This run uses the IHP SG13G2 PDK with a modified .lib file. The gates' delay, capacitance and power values were changed, so the results differ from those of the original IHP SG13G2. The other PDK files (.lef, .gds, wire RC) are unchanged.

## config.mk

```make
export PLATFORM = ihp-sg13g2
export DESIGN_NAME = rf_dump
export DESIGN_NICKNAME = d
export VERILOG_FILES = /design/src/rtl/rf_dump.sv
export SDC_FILE = /design/constraint.sdc
export NUM_CORES = 1
export LEC_CHECK = 0
export BUFFER_PORTS_ARGS = -buffer_cell sg13g2_buf_4
export CAP_MARGIN = 0
export CORE_UTILIZATION = 44
export DETAILED_ROUTE_END_ITERATION = 8
export GPL_TIMING_DRIVEN = 1
export LIB_FILES = /design/modified/sg13g2_stdcell_typ_1p20V_25C.lib
export PLACE_DENSITY = 0.8
export SYNTH_ARGS = -nofsm -noshare
export SYNTH_HDL_FRONTEND = slang
export SYNTH_SLANG_ARGS = --single-unit
```

## constraint.sdc

```tcl
create_clock -name clk -period 2.55 [get_ports clk]
set_input_delay 0.1275 -clock clk [delete_from_list [all_inputs] [get_ports clk]]
set_output_delay 0.1275 -clock clk [all_outputs]
set_load 0.02 [all_outputs]
```

## src/rtl/rf_dump.sv

```systemverilog
// Register-file readback engine: fetches two registers per cycle over the file's
// asynchronous read ports and streams {index, value} words over a valid/ready port.
module rf_dump #(
    parameter int NREG = 32,
    parameter int W    = 32
) (
    input  logic         clk,
    input  logic         rst,
    input  logic         start,
    input  logic [4:0]   first,
    input  logic [4:0]   last,
    output logic [4:0]   rA,
    output logic [4:0]   rB,
    input  logic [W-1:0] busA,
    input  logic [W-1:0] busB,
    output logic [W-1:0] out_data,
    output logic [4:0]   out_idx,
    output logic         out_valid,
    input  logic         out_ready,
    output logic         busy,
    output logic         done,
    output logic         err,
    output logic [1:0]   dbg_state_o
);

    typedef enum logic [1:0] {S_IDLE, S_FETCH, S_SEND, S_DONE} state_t;

    state_t       state_q, state_d;
    logic [4:0]   idx_q, idx_d;
    logic [4:0]   last_q, last_d;
    logic [W-1:0] slot0_q, slot0_d;
    logic [W-1:0] slot1_q, slot1_d;
    logic         two_q, two_d;
    logic         head_q, head_d;
    logic         err_q, err_d;
    logic [4:0]   ra_q, ra_d;
    logic [4:0]   rb_q, rb_d;
    logic [4:0]   head_idx;
    logic         pop;
    logic         bad_range;

    // Output handshake: a word transfers on a cycle where out_valid && out_ready;
    // while out_valid is high and not accepted, out_data/out_idx are held unchanged.
    assign pop       = (state_q == S_SEND) && out_ready;
    assign head_idx  = idx_q + {4'd0, head_q};
    assign bad_range = (first > last) || ({27'd0, last} >= 32'(NREG));

    always_comb begin
        state_d = state_q;
        idx_d   = idx_q;
        last_d  = last_q;
        slot0_d = slot0_q;
        slot1_d = slot1_q;
        two_d   = two_q;
        head_d  = head_q;
        err_d   = err_q;
        ra_d    = 5'd0;
        rb_d    = 5'd0;
        case (state_q)
            S_IDLE: begin
                err_d = 1'b0;
                if (start) begin
                    last_d = last;
                    if (bad_range) begin
                        err_d   = 1'b1;
                        state_d = S_DONE;
                    end else begin
                        idx_d   = first;
                        ra_d    = first;
                        rb_d    = first + 5'd1;
                        state_d = S_FETCH;
                    end
                end
            end
            S_FETCH: begin
                slot0_d = busA;
                if (idx_q != last_q) slot1_d = busB;
                two_d   = (idx_q != last_q);
                head_d  = 1'b0;
                state_d = S_SEND;
            end
            S_SEND: begin
                if (pop) begin
                    // Compare against last before advancing so last=31 never wraps.
                    if (!head_q && two_q) begin
                        head_d = 1'b1;
                    end else if (head_idx == last_q) begin
                        state_d = S_DONE;
                    end else begin
                        idx_d   = idx_q + 5'd2;
                        ra_d    = idx_q + 5'd2;
                        rb_d    = idx_q + 5'd3;
                        state_d = S_FETCH;
                    end
                end
            end
            S_DONE: begin
                state_d = S_IDLE;
            end
            default: state_d = S_IDLE;
        endcase
    end

    always_ff @(posedge clk) begin
        if (rst) begin
            state_q <= S_IDLE;
            idx_q   <= 5'd0;
            last_q  <= 5'd0;
            slot0_q <= '0;
            slot1_q <= '0;
            two_q   <= 1'b0;
            head_q  <= 1'b0;
            err_q   <= 1'b0;
            ra_q    <= 5'd0;
            rb_q    <= 5'd0;
        end else begin
            state_q <= state_d;
            idx_q   <= idx_d;
            last_q  <= last_d;
            slot0_q <= slot0_d;
            slot1_q <= slot1_d;
            two_q   <= two_d;
            head_q  <= head_d;
            err_q   <= err_d;
            ra_q    <= ra_d;
            rb_q    <= rb_d;
        end
    end

    assign rA          = ra_q;
    assign rB          = rb_q;
    assign out_valid   = (state_q == S_SEND);
    assign out_data    = head_q ? slot1_q : slot0_q;
    assign out_idx     = head_idx;
    assign busy        = (state_q == S_FETCH) || (state_q == S_SEND);
    assign done        = (state_q == S_DONE);
    assign err         = (state_q == S_DONE) && err_q;
    assign dbg_state_o = state_q;

endmodule
```

## ihp-sg13g2_excerpts/config.mk

```make
# Excerpt of ihp-sg13g2/config.mk
# The design's config.mk overrides what is set with ?=.
export DONT_USE_CELLS += \
sg13g2_lgcp_1 \
sg13g2_sighold \
sg13g2_slgcp_1 \
sg13g2_dfrbp_2
export CORE_MARGIN ?= 17.5
export PLACE_DENSITY ?= 0.65
export MIN_ROUTING_LAYER    ?= Metal2
export MAX_ROUTING_LAYER    ?= Metal5
```

## ihp-sg13g2_excerpts/tech.lef

```lef
# Excerpt of ihp-sg13g2/lef/sg13g2_tech.lef
LAYER Metal1
  TYPE ROUTING ;
  DIRECTION HORIZONTAL ;
  PITCH 0.42 ;
  WIDTH 0.16 ;
END Metal1
LAYER Metal2
  TYPE ROUTING ;
  DIRECTION VERTICAL ;
  PITCH 0.48 ;
  WIDTH 0.20 ;
END Metal2
LAYER Metal3
  TYPE ROUTING ;
  DIRECTION HORIZONTAL ;
  PITCH 0.42 ;
  WIDTH 0.20 ;
END Metal3
LAYER Metal4
  TYPE ROUTING ;
  DIRECTION VERTICAL ;
  PITCH 0.48 ;
  WIDTH 0.20 ;
END Metal4
LAYER Metal5
  TYPE ROUTING ;
  DIRECTION HORIZONTAL ;
  PITCH 0.42 ;
  WIDTH 0.20 ;
END Metal5
# Excerpt of ihp-sg13g2/lef/sg13g2_stdcell.lef
SITE CoreSite
  CLASS CORE ;
  SIZE 0.48 BY 3.78 ;
END CoreSite
```

## ihp-sg13g2_excerpts/setRC.tcl

```tcl
# Excerpt of ihp-sg13g2/setRC.tcl
# kohm/um and pF/um, for estimates until the routed wires are extracted.
set_layer_rc -layer Metal2 -resistance 2.53519E-03 -capacitance 1.69121E-04
set_layer_rc -layer Metal3 -resistance 1.54329E-03 -capacitance 1.82832E-04
set_layer_rc -layer Metal4 -resistance 6.31424E-04 -capacitance 1.66454E-04
set_layer_rc -layer Metal5 -resistance 6.84051E-04 -capacitance 8.57431E-05
set_wire_rc -signal -resistance 2.07259E-03 -capacitance 1.73072E-04
set_wire_rc -clock -resistance 2.48603E-03 -capacitance 1.44812E-04
```

## ihp-sg13g2_excerpts/modified/cells.lib

```liberty
/* modified .lib: these are not the original PDK's values */
/* Excerpt of the modified library that the flow read. It holds, for a selection of cell families,
   the type with the most instances after synthesis of run 1. Some cells of the worst setup path
   after layout of run 1 are included. Some of that path's arcs have their delay table, with only
   the index points near the path's slews and loads. Of an arc's conditions, only those that set its
   delay on the path are kept. The other tables are samples, cut to their first index points. Other
   cells, attributes and tables are omitted. */
/* /design/modified/sg13g2_stdcell_typ_1p20V_25C.lib (modified) */
library (sg13g2_stdcell_typ_1p20V_25C) {
  delay_model : table_lookup;
  capacitive_load_unit (1,pf);
  leakage_power_unit : "1pW";
  time_unit : "1ns";
  voltage_unit : "1V";
  input_threshold_pct_fall : 50;
  input_threshold_pct_rise : 50;
  nom_voltage : 1.2;
  output_threshold_pct_fall : 50;
  output_threshold_pct_rise : 50;
  slew_lower_threshold_pct_fall : 20;
  slew_lower_threshold_pct_rise : 20;
  slew_upper_threshold_pct_fall : 80;
  slew_upper_threshold_pct_rise : 80;
  power_lut_template (POWER_7x7ds1) {
    variable_1 : input_transition_time;
    variable_2 : total_output_net_capacitance;
  }
  lu_table_template (TIMING_DELAY_7x7ds1) {
    variable_1 : input_net_transition;
    variable_2 : total_output_net_capacitance;
  }
  power_lut_template (passive_POWER_7x1ds1) {
    variable_1 : input_transition_time;
  }
  cell (sg13g2_a21oi_1) {
    area : 9.072;
    cell_leakage_power : 73.2653;
    pin (Y) {
      direction : "output";
      function : "!((A1*A2)+B1)";
      internal_power () {
        related_pin : "B1";
        rise_power (POWER_7x7ds1) {
          index_1 ("0.0186, 0.0966, 0.174");
          index_2 ("0.001, 0.0234, 0.039");
          values ( \
            "0.00136696, 0.0016397, 0.00161454", \
            "0.00133073, 0.00148801, 0.00151728", \
            "0.0014246, 0.00144134, 0.00147762" \
          );
        }
      }
    }
    pin (A1) {
      direction : "input";
      capacitance : 0.00210974;
    }
    pin (A2) {
      direction : "input";
      capacitance : 0.00213464;
    }
    pin (B1) {
      direction : "input";
      capacitance : 0.0020148;
    }
  }
  cell (sg13g2_a21oi_2) {
    area : 14.5152;
    pin (Y) {
      direction : "output";
      function : "!((A1*A2)+B1)";
      timing () {
        related_pin : "A1";
        timing_sense : negative_unate;
        timing_type : combinational;
        cell_fall (TIMING_DELAY_7x7ds1) {
          index_1 ("0.0966, 0.174, 0.3294");
          index_2 ("0.001, 0.0468, 0.078");
          values ( \
            "0.0624494, 0.172147, 0.235511", \
            "0.079052, 0.208239, 0.275252", \
            "0.101869, 0.26545, 0.343536" \
          );
        }
      }
    }
    pin (A1) {
      direction : "input";
      capacitance : 0.00406913;
    }
    pin (A2) {
      direction : "input";
      capacitance : 0.0042562;
    }
    pin (B1) {
      direction : "input";
      capacitance : 0.00394808;
    }
  }
  cell (sg13g2_and2_1) {
    area : 9.072;
    cell_leakage_power : 67.4289;
    pin (X) {
      direction : "output";
      function : "(A*B)";
      timing () {
        related_pin : "A";
        timing_sense : positive_unate;
        timing_type : combinational;
        cell_rise (TIMING_DELAY_7x7ds1) {
          index_1 ("0.0186, 0.0966, 0.174");
          index_2 ("0.001, 0.0234, 0.039");
          values ( \
            "0.0643086, 0.13103, 0.173421", \
            "0.0955326, 0.163198, 0.205516", \
            "0.116023, 0.184489, 0.227027" \
          );
        }
      }
    }
    pin (A) {
      direction : "input";
      capacitance : 0.00167809;
    }
    pin (B) {
      direction : "input";
      capacitance : 0.00167384;
    }
  }
  cell (sg13g2_buf_1) {
    area : 7.2576;
    cell_leakage_power : 69.4997;
    pin (X) {
      direction : "output";
      function : "A";
      timing () {
        related_pin : "A";
        timing_sense : positive_unate;
        timing_type : combinational;
        cell_rise (TIMING_DELAY_7x7ds1) {
          index_1 ("0.0966, 0.174, 0.3294");
          index_2 ("0.0234, 0.039, 0.0648");
          values ( \
            "0.168628, 0.217949, 0.2991", \
            "0.19298, 0.242208, 0.323495", \
            "0.229056, 0.27819, 0.359111" \
          );
        }
      }
    }
    pin (A) {
      direction : "input";
      capacitance : 0.00169754;
    }
  }
  cell (sg13g2_dfrbpq_1) {
    area : 48.9888;
    cell_leakage_power : 393.097;
    pin (Q) {
      direction : "output";
      function : "IQ";
      timing () {
        related_pin : "CLK";
        timing_sense : non_unate;
        timing_type : rising_edge;
        cell_rise (TIMING_DELAY_7x7ds1) {
          index_1 ("0.0186, 0.0966");
          index_2 ("0.001, 0.0234, 0.039");
          values ( \
            "0.165691, 0.234849, 0.280764", \
            "0.205516, 0.275284, 0.321322" \
          );
        }
      }
    }
    pin (CLK) {
      direction : "input";
      capacitance : 0.00191108;
      internal_power () {
        rise_power (passive_POWER_7x1ds1) {
          index_1 ("0.0186, 0.0966");
          values ( \
            "0.00817463, 0.00788877" \
          );
        }
      }
    }
    pin (D) {
      direction : "input";
      capacitance : 0.000979538;
    }
    pin (RESET_B) {
      direction : "input";
      capacitance : 0.0035098;
    }
    ff (IQ,IQN) {
      clear : "RESET_B'";
      clocked_on : "CLK";
      next_state : "D";
    }
  }
  cell (sg13g2_inv_1) {
    area : 5.4432;
    cell_leakage_power : 44.7323;
    pin (Y) {
      direction : "output";
      function : "!(A)";
      timing () {
        related_pin : "A";
        timing_sense : negative_unate;
        timing_type : combinational;
        cell_rise (TIMING_DELAY_7x7ds1) {
          index_1 ("0.0186, 0.0966");
          index_2 ("0.001, 0.0234");
          values ( \
            "0.0176856, 0.0730113", \
            "0.0342567, 0.109546" \
          );
        }
      }
    }
    pin (A) {
      direction : "input";
      capacitance : 0.00232263;
    }
  }
  cell (sg13g2_mux2_1) {
    area : 18.144;
    cell_leakage_power : 236.485;
    pin (X) {
      direction : "output";
      function : "(!S*A0)+(S*A1)";
      timing () {
        related_pin : "A0";
        timing_sense : positive_unate;
        timing_type : combinational;
        cell_rise (TIMING_DELAY_7x7ds1) {
          index_1 ("0.0186, 0.0966, 0.174");
          index_2 ("0.001, 0.0234, 0.039");
          values ( \
            "0.0606548, 0.114873, 0.148953", \
            "0.08792, 0.142394, 0.176548", \
            "0.106474, 0.161633, 0.195897" \
          );
        }
      }
    }
    pin (A0) {
      direction : "input";
      capacitance : 0.00186297;
    }
    pin (A1) {
      direction : "input";
      capacitance : 0.00193269;
    }
    pin (S) {
      direction : "input";
      capacitance : 0.00338371;
    }
  }
  cell (sg13g2_nand2_1) {
    area : 7.2576;
    cell_leakage_power : 78.8082;
    pin (Y) {
      direction : "output";
      function : "!(A*B)";
      internal_power () {
        related_pin : "B";
        rise_power (POWER_7x7ds1) {
          index_1 ("0.0186, 0.0966, 0.174");
          index_2 ("0.001, 0.0234");
          values ( \
            "0.00170715, 0.00183627", \
            "0.00157364, 0.00171714", \
            "0.00167546, 0.00166317" \
          );
        }
      }
    }
    pin (A) {
      direction : "input";
      capacitance : 0.00207787;
    }
    pin (B) {
      direction : "input";
      capacitance : 0.00214425;
    }
  }
  cell (sg13g2_nand4_1) {
    area : 10.8864;
    pin (Y) {
      direction : "output";
      function : "!(A*B*C*D)";
      timing () {
        related_pin : "A";
        timing_sense : negative_unate;
        timing_type : combinational;
        cell_fall (TIMING_DELAY_7x7ds1) {
          index_1 ("0.174, 0.3294, 0.6408");
          index_2 ("0.001, 0.0234");
          values ( \
            "0.121027, 0.360267", \
            "0.152397, 0.431761", \
            "0.198359, 0.545456" \
          );
        }
      }
    }
    pin (A) {
      direction : "input";
      capacitance : 0.00206714;
    }
    pin (B) {
      direction : "input";
      capacitance : 0.00216744;
    }
    pin (C) {
      direction : "input";
      capacitance : 0.00218093;
    }
    pin (D) {
      direction : "input";
      capacitance : 0.00215952;
    }
  }
  cell (sg13g2_nor2_1) {
    area : 7.2576;
    cell_leakage_power : 37.3156;
    pin (Y) {
      direction : "output";
      function : "!(A+B)";
    }
    pin (A) {
      direction : "input";
      capacitance : 0.00285824;
    }
    pin (B) {
      direction : "input";
      capacitance : 0.00274392;
    }
  }
  cell (sg13g2_nor3_2) {
    area : 16.3296;
    pin (Y) {
      direction : "output";
      function : "!(A+B+C)";
      timing () {
        related_pin : "C";
        timing_sense : negative_unate;
        timing_type : combinational;
        cell_rise (TIMING_DELAY_7x7ds1) {
          index_1 ("0.0186, 0.0966");
          index_2 ("0.001, 0.0468, 0.078");
          values ( \
            "0.0569464, 0.311837, 0.480634", \
            "0.0855187, 0.347892, 0.51757" \
          );
        }
      }
    }
    pin (A) {
      direction : "input";
      capacitance : 0.00541411;
    }
    pin (B) {
      direction : "input";
      capacitance : 0.00540669;
    }
    pin (C) {
      direction : "input";
      capacitance : 0.00523754;
    }
  }
  cell (sg13g2_o21ai_1) {
    area : 9.072;
    cell_leakage_power : 74.7176;
    pin (Y) {
      direction : "output";
      function : "!((A1+A2)*B1)";
      timing () {
        related_pin : "A1";
        timing_sense : negative_unate;
        timing_type : combinational;
        cell_fall (TIMING_DELAY_7x7ds1) {
          index_1 ("0.0966, 0.174");
          index_2 ("0.001, 0.0234, 0.039");
          values ( \
            "0.0944437, 0.227756, 0.311838", \
            "0.115953, 0.266124, 0.353528" \
          );
        }
      }
    }
    pin (A1) {
      direction : "input";
      capacitance : 0.00289953;
    }
    pin (A2) {
      direction : "input";
      capacitance : 0.00287292;
    }
    pin (B1) {
      direction : "input";
      capacitance : 0.00276028;
    }
  }
  cell (sg13g2_or2_1) {
    area : 9.072;
    cell_leakage_power : 62.0433;
    pin (X) {
      direction : "output";
      function : "(A+B)";
      timing () {
        related_pin : "A";
        timing_sense : positive_unate;
        timing_type : combinational;
        cell_rise (TIMING_DELAY_7x7ds1) {
          index_1 ("0.0186, 0.0966");
          index_2 ("0.001, 0.0234");
          values ( \
            "0.0479117, 0.10399", \
            "0.0795008, 0.136024" \
          );
        }
      }
    }
    pin (A) {
      direction : "input";
      capacitance : 0.00224656;
    }
    pin (B) {
      direction : "input";
      capacitance : 0.00209038;
    }
  }
  cell (sg13g2_tiehi) {
    area : 7.2576;
    cell_leakage_power : 49.3562;
    pin (L_HI) {
      direction : "output";
      function : "1";
    }
  }
  cell (sg13g2_xnor2_1) {
    area : 14.5152;
    cell_leakage_power : 116.86;
    pin (Y) {
      direction : "output";
      function : "!(A^B)";
      timing () {
        related_pin : "A";
        timing_sense : positive_unate;
        timing_type : combinational;
        when : "B";
        cell_fall (TIMING_DELAY_7x7ds1) {
          index_1 ("0.0966, 0.174, 0.3294, 0.6408");
          index_2 ("0.001, 0.0234, 0.039");
          values ( \
            "0.103532, 0.197583, 0.260076", \
            "0.126269, 0.220784, 0.283209", \
            "0.158924, 0.254491, 0.317005", \
            "0.204171, 0.302873, 0.364725" \
          );
        }
      }
    }
    pin (A) {
      direction : "input";
      capacitance : 0.00494718;
    }
    pin (B) {
      direction : "input";
      capacitance : 0.00447771;
    }
  }
}
```

The following results are with the modified .lib, not the original.
-- Word-level counts from Yosys, hierarchy flattened
Cells that the tools add are included.
- add/sub/neg operators: 4
- multipliers: 0
- divide/modulo/power cells: 0
- $lt $le $gt $ge: 1
- equal/unequal tests: 11
- shift-type cells: 0
- mux-type cells: 30
- bitwise gates (word level): 0
- reductions and logical operators: 13
- operators with widths (cell ; count):
    $mux 5 ; 15
    $mux 32 ; 1
    $pmux 5 s2 ; 3
    $add 5x2->5 const B ; 2
    $mux 2 ; 5
    $ne 2x2->1 const B ; 4
    $pmux 2 s4 ; 1
    $reduce_and 3->1 ; 2
    $reduce_and 6->1 ; 1
    $add 5x1->5 ; 1
    $add 5x1->5 const B ; 1
    $eq 5x5->1 ; 1
    $gt 5x5->1 ; 1
    $ne 5x5->1 ; 1
    $eq 2x2->1 const B ; 2
    $mux 1 ; 4
    $ne 2x1->1 const B ; 2
    $reduce_and 2->1 ; 2
    $reduce_bool 2->1 ; 2
    $logic_and 1x1->1 ; 3
    $eq 2x1->1 const B ; 1
    $logic_not 2->1 ; 1
    $pmux 1 s2 ; 1
    $logic_not 1->1 ; 1
    $logic_or 1x1->1 ; 1
- register bits after elaboration: 89
- bits in latches: 0
- memory bits (writable): 0
- memory bits (read-only): 0
- bits of input ports: 78
- output and inout port bits: 53
- logic and storage cells: 69
- memories kept: 0

-- Longest topological paths before layout
Gate-level depths: netlist of run 1.
- word-level depth: 6
- mapped depth: 10
- mapped depth without buffers: 7

-- Worst setup path after synthesis of run 1
OpenSTA, ideal clock, no wires.
- kind: reg2reg
- from: register idx_q[0]
- to: register idx_q[1]
- library setup time: 0.130 ns
- data arrival time: 1.356 ns
- data required time: 2.420 ns
- setup slack: 1.064 ns
- stages on the path, launching flop included: 10
- path buffers: 2
- period minus slack after synthesis: 1.486 ns
- cells stage by stage: dfrbpq_1 -> buf_8 -> xor2_1 -> a21oi_1 -> o21ai_1 -> a21oi_2 -> buf_8 -> nor3_2 -> o21ai_1 -> a21oi_2
- elaborated cells between the ends (all ways): 9
- those cells by class: 2 x add/sub; 2 x eq/ne; 4 x mux; 1 x reduce/logical
- RTL lines (item ; RTL line ; RTL):
    from (decl) ; 29 ; logic [4:0] idx_q, idx_d;
    from (signal assigned) ; 118 ; idx_q <= idx_d;
    $add 5x1->5 ; 45 ; assign head_idx = idx_q + {4'd0, head_q};
    via out_idx[0] ; 17 ; output logic [4:0] out_idx,
    $eq 5x5->1 ; 87 ; end else if (head_idx == last_q) begin
    $ne 2x2->1 (no source line) ; -- ;
    $reduce_and 6->1 (no source line) ; -- ;
The timed path passes the listed nets, and every way through them passes these cells. The select of a mux whose other input is x is not followed.
A chain may end at the register's enable or synchronous reset.

-- Worst setup path after layout of run 1
- from: register head_q
- to: register idx_q[3]
- longest elaborated chain between the ends: 4
- elaborated cells between the ends (all ways): 7
- those cells by class: 1 x add/sub; 3 x eq/ne; 3 x reduce/logical
- ends and longest elaborated chain (item ; RTL line ; RTL):
    from (decl) ; 34 ; logic head_q, head_d;
    from (signal assigned) ; 112 ; head_q <= 1'b0;
    from (signal assigned) ; 123 ; head_q <= head_d;
    $add 5x1->5 or $logic_not 1->1 (tied branches) ; 45, 85 ;
    $eq 5x5->1 or $logic_and 1x1->1 (tied branches) ; 87, 85 ;
    $ne 2x2->1 (no source line) ; -- ;
    $reduce_and 6->1 (no source line) * ; -- ;
Every way passes the cells marked *; elsewhere a longest branch is shown, timed or not.

-- The excerpt's cells in the synthesized netlist of run 1
- cells by type (cell ; count ; area of all instances (µm²)):
    nand2_1 ; 149 ; 1081.4
    dfrbpq_1 ; 89 ; 4360.0
    a21oi_1 ; 88 ; 798.3
    buf_1 ; 38 ; 275.8
    mux2_1 ; 33 ; 598.8
    nor2_1 ; 18 ; 130.6
    xnor2_1 ; 16 ; 232.2
    o21ai_1 ; 11 ; 99.8
    and2_1 ; 6 ; 54.4
    or2_1 ; 6 ; 54.4
    inv_1 ; 6 ; 32.7
    a21oi_2 ; 3 ; 43.5
    nor3_2 ; 1 ; 16.3
    nand4_1 ; 1 ; 10.9
    tiehi ; 1 ; 7.3
    other types (16) ; 63 ; 754.6
    all cells ; 529 ; 8551.0

-- Cell delays on the worst setup path of the routed design of run 1
Extracted parasitics: loads include the wires, and delays are computed at the effective capacitance, not at the whole load.
- kind: reg2reg
- clock arrival at the launching flip-flop: 0.2891 ns
- arc by arc (cell ; timing arc ; edges ; wire delay to the input (ns) ; input transition (ns) ; load (pF) ; cell delay (ns)):
    dfrbpq_1 ; CLK to Q ; rise to rise ; 0.0000 ; 0.0292 ; 0.0215 ; 0.2342
    buf_1 ; A to X ; rise to rise ; 0.0003 ; 0.1000 ; 0.0394 ; 0.2200
    nand4_1 ; A to Y ; rise to fall ; 0.0003 ; 0.1873 ; 0.0170 ; 0.2965
    xnor2_1 ; A to Y ; fall to fall ; 0.0003 ; 0.2735 ; 0.0066 ; 0.1710
    nor4_2 ; D to Y ; fall to rise ; 0.0000 ; 0.0801 ; 0.0114 ; 0.1780
    a21oi_2 ; A1 to Y ; rise to fall ; 0.0001 ; 0.1918 ; 0.0109 ; 0.1103
    nor3_2 ; C to Y ; fall to rise ; 0.0001 ; 0.0752 ; 0.0086 ; 0.1210
    buf_1 ; A to X ; rise to rise ; 0.0001 ; 0.1180 ; 0.0326 ; 0.2041
    o21ai_1 ; A1 to Y ; rise to fall ; 0.0006 ; 0.1567 ; 0.0059 ; 0.1429
    a21oi_2 ; A2 to Y ; fall to rise ; 0.0001 ; 0.0859 ; 0.0018 ; 0.0758
- data arrival time: 2.0448 ns
- data required time: 2.7132 ns
- setup slack: 0.6684 ns

The following results are with the modified .lib, not the original.
==> results of run 1 <==
-- synth_stat cells (3+ instances only) --
cell and instances:
a21oi_1 88, a21oi_2 3, a22oi_1 6, and2_1 6
buf_1 38, buf_2 5, buf_8 5, dfrbpq_1 89
inv_1 6, mux2_1 33, nand2_1 149, nand2b_1 10
nand3_1 5, nand3b_1 3, nor2_1 18, nor2b_1 5
nor3_1 7, o21ai_1 11, or2_1 6, xnor2_1 16
xor2_1 8
-- cell type report --
type	instances	share of cell area, %
sequential	89	36.2
multi-input combinational	383	30.6
inverter	6	0.271
clock buffer	24	6.75
timing repair buffer	195	20.8
tie	89	5.37
-- metrics by stage --
stage          instances  power [mW]  setup slack (ns)
2_1_floorplan        617        1.77              1.06
3_3_place_gp         746        1.92             0.905
3_5_place_dp         746        1.93             0.745
4_1_cts              773        2.80             0.714
5_1_grt              786        2.91             0.549
6_report             786        2.78             0.668
-- where the power goes --
group,internal [mW],switching [mW]
logic,0.151,0.246
clock network,0.513,0.339
registers,1.50,0.0353
-- flip-flops by register name, indices dropped and copies added (netlist names) --
name / cells
dbg_state_o: 2
err_q: 1
head_q: 1
idx_q: 5
last_q: 5
rA: 5
rB: 5
slot0_q: 32
slot1_q: 32
two_q: 1
-- worst min-delay path, cell delays in order --
cell and delay, ns:
buf_4 0.06, nand2_1 0.03, a21oi_1 0.05
-- cell usage in the layout, fill, tap and decap left out, types with 6 or more instances in the layout --
master,count
a21oi_1,88
a22oi_1,6
and2_1,6
buf_1,49
buf_16,16
buf_2,7
buf_4,130
dfrbpq_1,89
dlygate4sd3_1,16
inv_1,6
mux2_1,33
nand2_1,149
nand2b_1,10
nor2_1,18
nor3_1,7
o21ai_1,11
or2_1,6
tiehi,89
xnor2_1,16
xor2_1,8
-- worst paths after layout --
check | startpoint | to | cells past startpoint
min reg2reg | slot0_q[14]$_SDFFE_PP0P_ | slot0_q[14]$_SDFFE_PP0P_ | 2
max reg2reg | head_q$_SDFFE_PP0P_ | idx_q[3]$_SDFFE_PP0P_ | 9
max | head_q$_SDFFE_PP0P_ | idx_q[3]$_SDFFE_PP0P_ | 9
min | busB[31] | slot1_q[31]$_SDFFE_PP0P_ | 3
-- per-layer routing --
| metal | part of all wire [%] | routed length, um | vias to the layer above |
|---|---|---|---|
| Metal2 | 60 | 11000 | 1838 |
| Metal4 | 1.5 | 278 | 0 |
| Metal5 | 0 | 0 | - |
| Metal3 | 39 | 7220 | 54 |
| Metal1 | - | - | 2229 |
-- kinds of logic after synthesis --
kind of cell / count (synthesis)
AOI/OAI and AO/OA: 110
xor gates and xnor gates: 24
buffers and inverters: 56
DFF: 89
other: 1
and+or+nand+nor: 216
muxes: 33
-- timing repair --
item | CTS | global route
hold buffers | 3 | 13
hold endpoints to repair | 6 | 13
endpoints found under the setup margin | 0 | 0
==> results.json, run 1 <==
{
  "outcome": "complete, but fails checks",
  "violations": "max-fanout violations",
  "clock-root-buffer": "buf_8",
  "ys.flop_type": "dfrbpq_1",
  "grt_max_degree": 17,
  "cts_buffer_depth": 2,
  "via_per_inst": 5.24,
  "n_tap_cell": 0,
  "end_kind": "flip-flop",
  "grt_pass1_wl_um": 28900,
  "synth_xor_xnor_area_share_pct": 4.07,
  "metal2_usage_pct": 23.2,
  "synth_area_sq_um": 8550,
  "avgRoutedWirePerCell_um": 23.6,
  "slew_viol_final": 0,
  "antenna_found_initial": 0,
  "fin_crit_ns": 1.88,
  "crit_family": "simple AND/OR/NAND/NOR gates",
  "synth_comb_area_leader": "simple AND/OR/NAND/NOR gates",
  "num_rows": 36,
  "postCtsSetupRepairBufs": 0,
  "gr-total-overflow": 0,
  "insertion_delay_ns": 0.29,
  "ys_warn_count": 1,
  "clk_pin_slew_ns": 0.03,
  "crit_arrival_ns": 2.04,
  "dieArea_sq_um": 30400,
  "io_buffers": 130,
  "hold_class": "in -> reg",
  "fill_cells": 973,
  "p_leak_nw": 409,
  "core_region_area_sq_um": 18900,
  "finalHoldViolCount": 0,
  "r2r_setup_slack_ns": 0.67,
  "metal4_usage_pct": 0,
  "finalClockSkew_ns": 0.00363,
  "nNetsFinal": 859,
  "wirelength_um": 18500,
  "setup-tns-final_ns": 0,
  "cts_resized": 0,
  "dp_hpwl_um": 15000,
  "path_class": "reg -> reg",
  "drv_fanout": 1,
  "cts_tree": "done",
  "drive_above_1_share_pct": 20.4,
  "yosysTopAreaCellShare_pct": 51.0,
  "syn2layout_area_growth_pct": 40.8,
  "grt_pass1_vias": 4284,
  "cts.sinks": 89,
  "ir_drop_mv": 2.29,
  "ys_ff_latch": 89,
  "cts_buffers": 17,
  "post-route-util_pct": 63.8,
  "fin_crit_sh_pct": 73.8,
  "syn_avg_cell_area_sq_um": 16.2,
  "start_kind": "flip-flop",
  "grt.total_usage_pct": 8.32,
  "timing.hold.ws_ns": 0.0151,
  "setup_violations": 0,
  "busiest_layer": "Metal2",
  "stdcell_area_sq_um": 12000,
  "synth-compound-area-share_pct": 12.1,
  "cap_violations": 0,
  "cpMaxStageDelayCell": "nand4_1",
  "netlist-cell-type-count": 31,
  "worstPathMaxFanout": 8,
  "synth.area.mux_share_pct": 7.00,
  "num_vias": 4121,
  "yosys-top-cells-area": "dfrbpq_1 (51%), nand2_1 (13%), a21oi_1 (9.3%)",
  "required_ns": 2.71,
  "die_x_um": 174,
  "place_area_sq_um": 11000,
  "slowest_delay_ns": 0.30,
  "rsz0062_at_grt": "no",
  "antennaDiodeCount": 0,
  "ys_seq_area_share_pct": 51.0,
  "final-seq-area_sq_um": 4360,
  "max_slew_margin_pct": 84.1,
  "die_height_um": 174,
  "cts_max_level": 4,
  "yosysTopAreaCell": "dfrbpq_1",
  "crit_buf_inv": 2,
  "dr.pass1.iters": 4,
  "io_pins": 131,
  "drtIter0Drc": 214,
  "netlist_instances": 529,
  "antenna_left": 0,
  "multi_input_area_sq_um": 3680,
  "start_util_pct": 45.3,
  "power_density_nw_per_um2": 231,
  "drc": 0,
  "fmax_mhz": 531,
  "groute.layer.metal3.usage_pct": 11.4,
  "gp_congestion": 0.522,
  "worstPathCellList": "buf_1 > nand4_1 > xnor2_1 > nor4_2 > a21oi_2 > nor3_2 > buf_1 > o21ai_1 > a21oi_2",
  "synth-simple-area-share_pct": 19.9,
  "worst_pin_slew_ns": 0.399
}
No activity file was read; power rests on OpenSTA's default activity.
==> inputs of run 2 (changes only) <==
clock period = 1.8 ns   (was 2.55 ns; I/O delays follow)
The following results are with the modified .lib, not the original.
==> run 2 against run 1 <==
Against the previous run:
- the flow still finishes with violations (max-fanout violations)
- clock-buffer cell count unchanged
- critical path depth did not move
- cell count up 7.1%
- setup slack got worse by 0.61 ns
- largest cell class unchanged
- highest routed layer is now Metal5
==> results.json, run 2 (synthesis results as in run 1) <==
{
  "crit_arrival_ns": 1.91,
  "p_sw_mw": 0.919,
  "timing.hold.ws_ns": 0.00334,
  "grt.total_usage_pct": 9.43,
  "die_x_um": 174,
  "post-route-util_pct": 68.6,
  "crit_top_cell": "a21oi_2",
  "dr.pass1.iters": 4,
  "max_slew_margin_pct": 87.2,
  "slowest_delay_ns": 0.27,
  "rr_worst_depth": 9,
  "num_vias": 4531,
  "finalHoldViolCount": 0,
  "num_rows": 36,
  "worstPathCellList": "buf_2 > and2_1 > a21oi_1 > nor4_2 > a21oi_2 > nor3_2 > buf_1 > or2_1 > a21oi_2",
  "path_class": "reg -> reg",
  "top_regs": "slot0_q x32, slot1_q x32",
  "antennaDiodeCount": 0,
  "start_kind": "flip-flop",
  "violations": "max-fanout violations",
  "cap_violations": 0,
  "power_density_nw_per_um2": 310,
  "r2r_start": "idx_q[0]$_SDFFE_PP0P_",
  "gr-total-overflow": 0,
  "worstHoldPathCells": 3,
  "ir_drop_mv": 7.50,
  "cts_buffer_depth": 2,
  "seqPwrFrac_pct": 54.0,
  "cts_buffers": 17,
  "grt_max_degree": 17,
  "fill_cells": 873,
  "finalClockSkew_ns": 0.00268,
  "r2r_end": "idx_q[3]$_SDFFE_PP0P_",
  "hold_end": "last_q[0]$_SDFFE_PP0P_",
  "required_ns": 1.97,
  "clk_pin_slew_ns": 0.03,
  "cts.sinks": 89,
  "place_area_sq_um": 11000,
  "cts_max_level": 4,
  "io_buffers": 130,
  "hp-start": "last[0]",
  "cts_tree": "done",
  "grt_pass1_wl_um": 32500,
  "avgRoutedWirePerCell_um": 24.7,
  "drc": 0,
  "dieArea_sq_um": 30400,
  "fin_crit_sh_pct": 96.8,
  "via_per_inst": 5.38,
  "nNetsFinal": 915,
  "drtIter0Drc": 299,
  "switching_share_pct": 22.9,
  "drv_fanout": 1,
  "drive_above_1_share_pct": 19.6,
  "fmax_mhz": 574,
  "core_region_area_sq_um": 18900,
  "slew_viol_final": 0,
  "syn2layout_area_growth_pct": 51.4,
  "final_common_cell": "nand2_1",
  "power_frac_clock_pct": 30.3,
  "outcome": "complete, but fails checks",
  "rsz0062_at_grt": "yes",
  "antenna_left": 0,
  "cpMaxStageDelayCell": "nor4_2",
  "setup_violations": 0,
  "r2r_setup_slack_ns": 0.06,
  "start_util_pct": 45.3,
  "die_height_um": 174,
  "internal_power_mw": 3.10,
  "hold_class": "in -> reg",
  "wirelength_um": 20800,
  "io_pins": 131,
  "insertion_delay_ns": 0.30,
  "pwr-share-comb_pct": 15.7,
  "fin_crit_ns": 1.74,
  "n_tap_cell": 0,
  "mostFrequentLayoutCells": "nand2_1 (149), buf_4 (130), dfrbpq_1 (89), tiehi (89), a21oi_1 (88)",
  "worstPathMaxFanout": 7,
  "gp_congestion": 0.534,
  "antenna_found_initial": 0,
  "p_leak_nw": 380,
  "dp_hpwl_um": 15300,
  "end_kind": "flip-flop",
  "stdcell_area_sq_um": 12900,
  "setup-tns-final_ns": 0,
  "clock-root-buffer": "buf_8",
  "grt_pass1_vias": 4631,
  "worst_pin_slew_ns": 0.321
}
[run 2: cell types whose count changed in the layout (fill, tap and decap cells not counted)]
cell	before	now
buf_1	49	47
nor2b_2	0	1
buf_2	7	11
nor2b_1	5	4
dlygate4sd3_1	16	70
[run 2: worst max path at each step]
stage / start / endpoint / slack (ns)
finish: idx_q[0]$_SDFFE_PP0P_ / idx_q[3]$_SDFFE_PP0P_ / 0.06
CTS: idx_q[0]$_SDFFE_PP0P_ / idx_q[3]$_SDFFE_PP0P_ / 0.08
global placement: idx_q[0]$_SDFFE_PP0P_ / idx_q[3]$_SDFFE_PP0P_ / 0.27
detailed placement: idx_q[0]$_SDFFE_PP0P_ / idx_q[3]$_SDFFE_PP0P_ / 0.11
floorplan: idx_q[0]$_SDFFE_PP0P_ / idx_q[1]$_SDFFE_PP0P_ / 0.31
global route: idx_q[0]$_SDFFE_PP0P_ / idx_q[4]$_SDFFE_PP0P_ / -0.02
[run 2: routing by layer]
layer / track usage [%] / wire (um) / vias up
Metal3: 12.3 / 7710 / 138
Metal4: 0 / 750 / 2
Metal2: 27.2 / 12300 / 2052
Metal1: - / - / 2339
Metal5: 0 / 4 / -
[run 2: stage by stage]
step	instances	power, mW	worst slack [ns]
after floorplan	617	2.50	0.314
after global placement	746	2.72	0.268
after detailed placement	746	2.75	0.109
after CTS	838	4.03	0.0794
after global routing	842	4.21	-0.0220
final	842	4.02	0.0580
[run 2: layout make-up]
class                           count  area, sq um  area share, %
Sequential cell                    89         4360           33.7
Multi-Input combinational cell    383         3690           28.5
Inverter                            6         32.7          0.252
Clock buffer                       24          813           6.28
Tie cell                           89          646           4.99
Timing Repair Buffer              251         3410           26.3
[run 2: timing repair]
action / CTS / global route
gates resized for setup: 0 / 4
hold buffers: 68 / 2
endpoints found under the setup margin: 0 / 12
setup buffers: 0 / 2
endpoints found under the hold margin: 67 / 2
[run 2: worst max-delay path, delay by kind of cell (launching register included)]
family | cells | cell delay [ns]
simple gates | 4 | 0.74
buf+inv | 2 | 0.34
compound gates | 3 | 0.29
flops | 1 | 0.24
[run 2: power by group through the flow]
| stage | combinational (mW) | sequential (mW) | clock (mW) |
|---|---|---|---|
| 6_report | 0.631 | 2.17 | 1.22 |
| 5_1_grt | 0.707 | 2.18 | 1.32 |
| 4_1_cts | 0.615 | 2.17 | 1.24 |
| 3_5_place_dp | 0.557 | 2.19 | 0 |
| 3_3_place_gp | 0.536 | 2.18 | 0 |
| 2_1_floorplan | 0.329 | 2.17 | 0 |
==> inputs of run 3 (changes only) <==
CORE_ASPECT_RATIO = 0.9   (was not set)
The following results are with the modified .lib, not the original.
==> run 3 against run 2 <==
Against the previous run:
- the flow still finishes with violations (max-fanout violations)
- combinational power down 2%
- critical path depth unchanged
- setup slack better by 0.033 ns
- sequential power about the same
- clock-buffer cell count unchanged
- power up 0.23%
- hold slack better by 0.025 ns
- fmax up 1.9%
- first-iteration DRC count down 5.4%
==> results.json, run 3 (synthesis results as in run 1) <==
{
  "outcome": "complete, but fails checks",
  "violations": "max-fanout violations",
  "finalHoldViolCount": 0,
  "start_util_pct": 45.4,
  "crit_arrival_ns": 1.87,
  "post-route-util_pct": 69.0,
  "cts_max_level": 4,
  "slowest_delay_ns": 0.27,
  "worst_pin_slew_ns": 0.258,
  "antennaDiodeCount": 0,
  "end_kind": "flip-flop",
  "start_kind": "flip-flop",
  "fin_crit_sh_pct": 94.9,
  "cts_buffers": 17,
  "grt.total_usage_pct": 9.11,
  "crit_family": "compound AO/OA/AOI/OAI gates",
  "finalClockSkew_ns": 0.00227,
  "worst_slack_ns": 0.0913,
  "p_sw_mw": 0.927,
  "drv_fanout": 1,
  "power_frac_clock_pct": 30.6,
  "p_leak_nw": 376,
  "dr.pass1.iters": 4,
  "nNetsFinal": 919,
  "io_pins": 131,
  "dp_hpwl_um": 15300,
  "final_common_cell": "nand2_1",
  "insertion_delay_ns": 0.29,
  "drive_above_1_share_pct": 19.5,
  "avgRoutedWirePerCell_um": 23.7,
  "stdcell_area_sq_um": 13000,
  "gr-total-overflow": 0,
  "pwr-share-comb_pct": 15.4,
  "syn2layout_area_growth_pct": 51.8,
  "io_buffers": 130,
  "worstPathCellList": "buf_1 > xor2_1 > a21oi_1 > o21ai_1 > a21oi_2 > nor3_2 > buf_2 > o21ai_1 > a21oi_2",
  "pre_cts_ws_ns": 0.0963,
  "num_rows": 34,
  "cts_buffer_depth": 2,
  "power_density_nw_per_um2": 310,
  "antenna_left": 0,
  "place_area_sq_um": 11000,
  "internal_power_mw": 3.10,
  "cts_tree": "done",
  "gp_congestion": 0.518,
  "seqPwrFrac_pct": 53.9,
  "antenna_found_initial": 0,
  "fmax_mhz": 585,
  "path_class": "reg -> reg",
  "setup_violations": 0,
  "mostFrequentLayoutCells": "nand2_1 (149), buf_4 (130), dfrbpq_1 (89), tiehi (89), a21oi_1 (87)",
  "die_height_um": 167,
  "clock-root-buffer": "buf_8",
  "cap_violations": 0,
  "fin_crit_ns": 1.71,
  "drtIter0Drc": 283,
  "worstPathMaxFanout": 8,
  "slew_viol_final": 0,
  "grt_max_degree": 17,
  "ir_drop_mv": 4.55,
  "cts.sinks": 89,
  "switching_share_pct": 23.0,
  "drc": 0,
  "die_x_um": 182,
  "num_vias": 4438,
  "cpMaxStageDelayCell": "dfrbpq_1",
  "wirelength_um": 20000,
  "top_regs": "slot0_q x32, slot1_q x32",
  "p_total_mw": 4.03,
  "n_tap_cell": 0,
  "grt_pass1_vias": 4653,
  "required_ns": 1.96,
  "core_region_area_sq_um": 18800,
  "via_per_inst": 5.25,
  "crit_buf_inv": 2,
  "clk_pin_slew_ns": 0.03,
  "grt_pass1_wl_um": 32000,
  "hold_class": "in -> reg",
  "dieArea_sq_um": 30400,
  "max_slew_margin_pct": 89.7
}
[run 3: layout make-up]
cell class                      count  area [sq um]
Timing Repair Buffer              255          3440
Sequential cell                    89          4360
Inverter                            6          32.7
Tie cell                           89           646
Clock buffer                       24           813
Multi-Input combinational cell    383          3690
Fill cell                         863          5840
[run 3: stage by stage]
stage | TNS [ns] | hold WS, ns | instances
finish | 0 | 0.0280 | 846
global route | -0.0339 | 0.0122 | 846
CTS | 0 | 0.00874 | 844
detailed placement | 0 | 0.262 | 750
global placement | 0 | 0.258 | 750
floorplan | 0 | 0.196 | 617
[run 3: tightest hold or removal path, delay by kind of cell]
kind,cells,cell delay [ns]
buffers and inverters,1,0.08
AOI/OAI and AO/OA,1,0.05
and+or+nand+nor,1,0.06
[run 3: power by group through the flow]
stage / Combinational (mW) / Clock, mW / Sequential (mW)
2_1_floorplan: 0.329 / 0 / 2.17
3_5_place_dp: 0.555 / 0 / 2.19
5_1_grt: 0.701 / 1.35 / 2.18
6_report: 0.621 / 1.23 / 2.17
4_1_cts: 0.613 / 1.26 / 2.17
3_3_place_gp: 0.536 / 0 / 2.18
[run 3: worst paths after layout]
kind	start	to	slack, ns	cells after the start
max	idx_q[0]$_SDFFE_PP0P_	idx_q[1]$_SDFFE_PP0P_	0.09	9
min	first[0]	idx_q[0]$_SDFFE_PP0P_	0.03	3
max reg2reg	idx_q[0]$_SDFFE_PP0P_	idx_q[1]$_SDFFE_PP0P_	0.09	9
min reg2reg	slot1_q[5]$_SDFFE_PP0P_	slot1_q[5]$_SDFFE_PP0P_	0.30	2
[run 3: metal layers]
layer,vias to the layer above,GRT usage (%),routed length [um]
Metal5,-,0,0
Metal1,2348,-,-
Metal4,0,0.0739,510
Metal3,88,12.6,7910
Metal2,2002,25.3,11600
[run 3: repair_timing]
| item | CTS | global route |
|---|---|---|
| setup buffers | 0 | 2 |
| hold endpoints to repair | 69 | 0 |
| hold buffers | 70 | 0 |
| endpoints found under the setup margin | 0 | 8 |
| resized for setup | 0 | 1 |
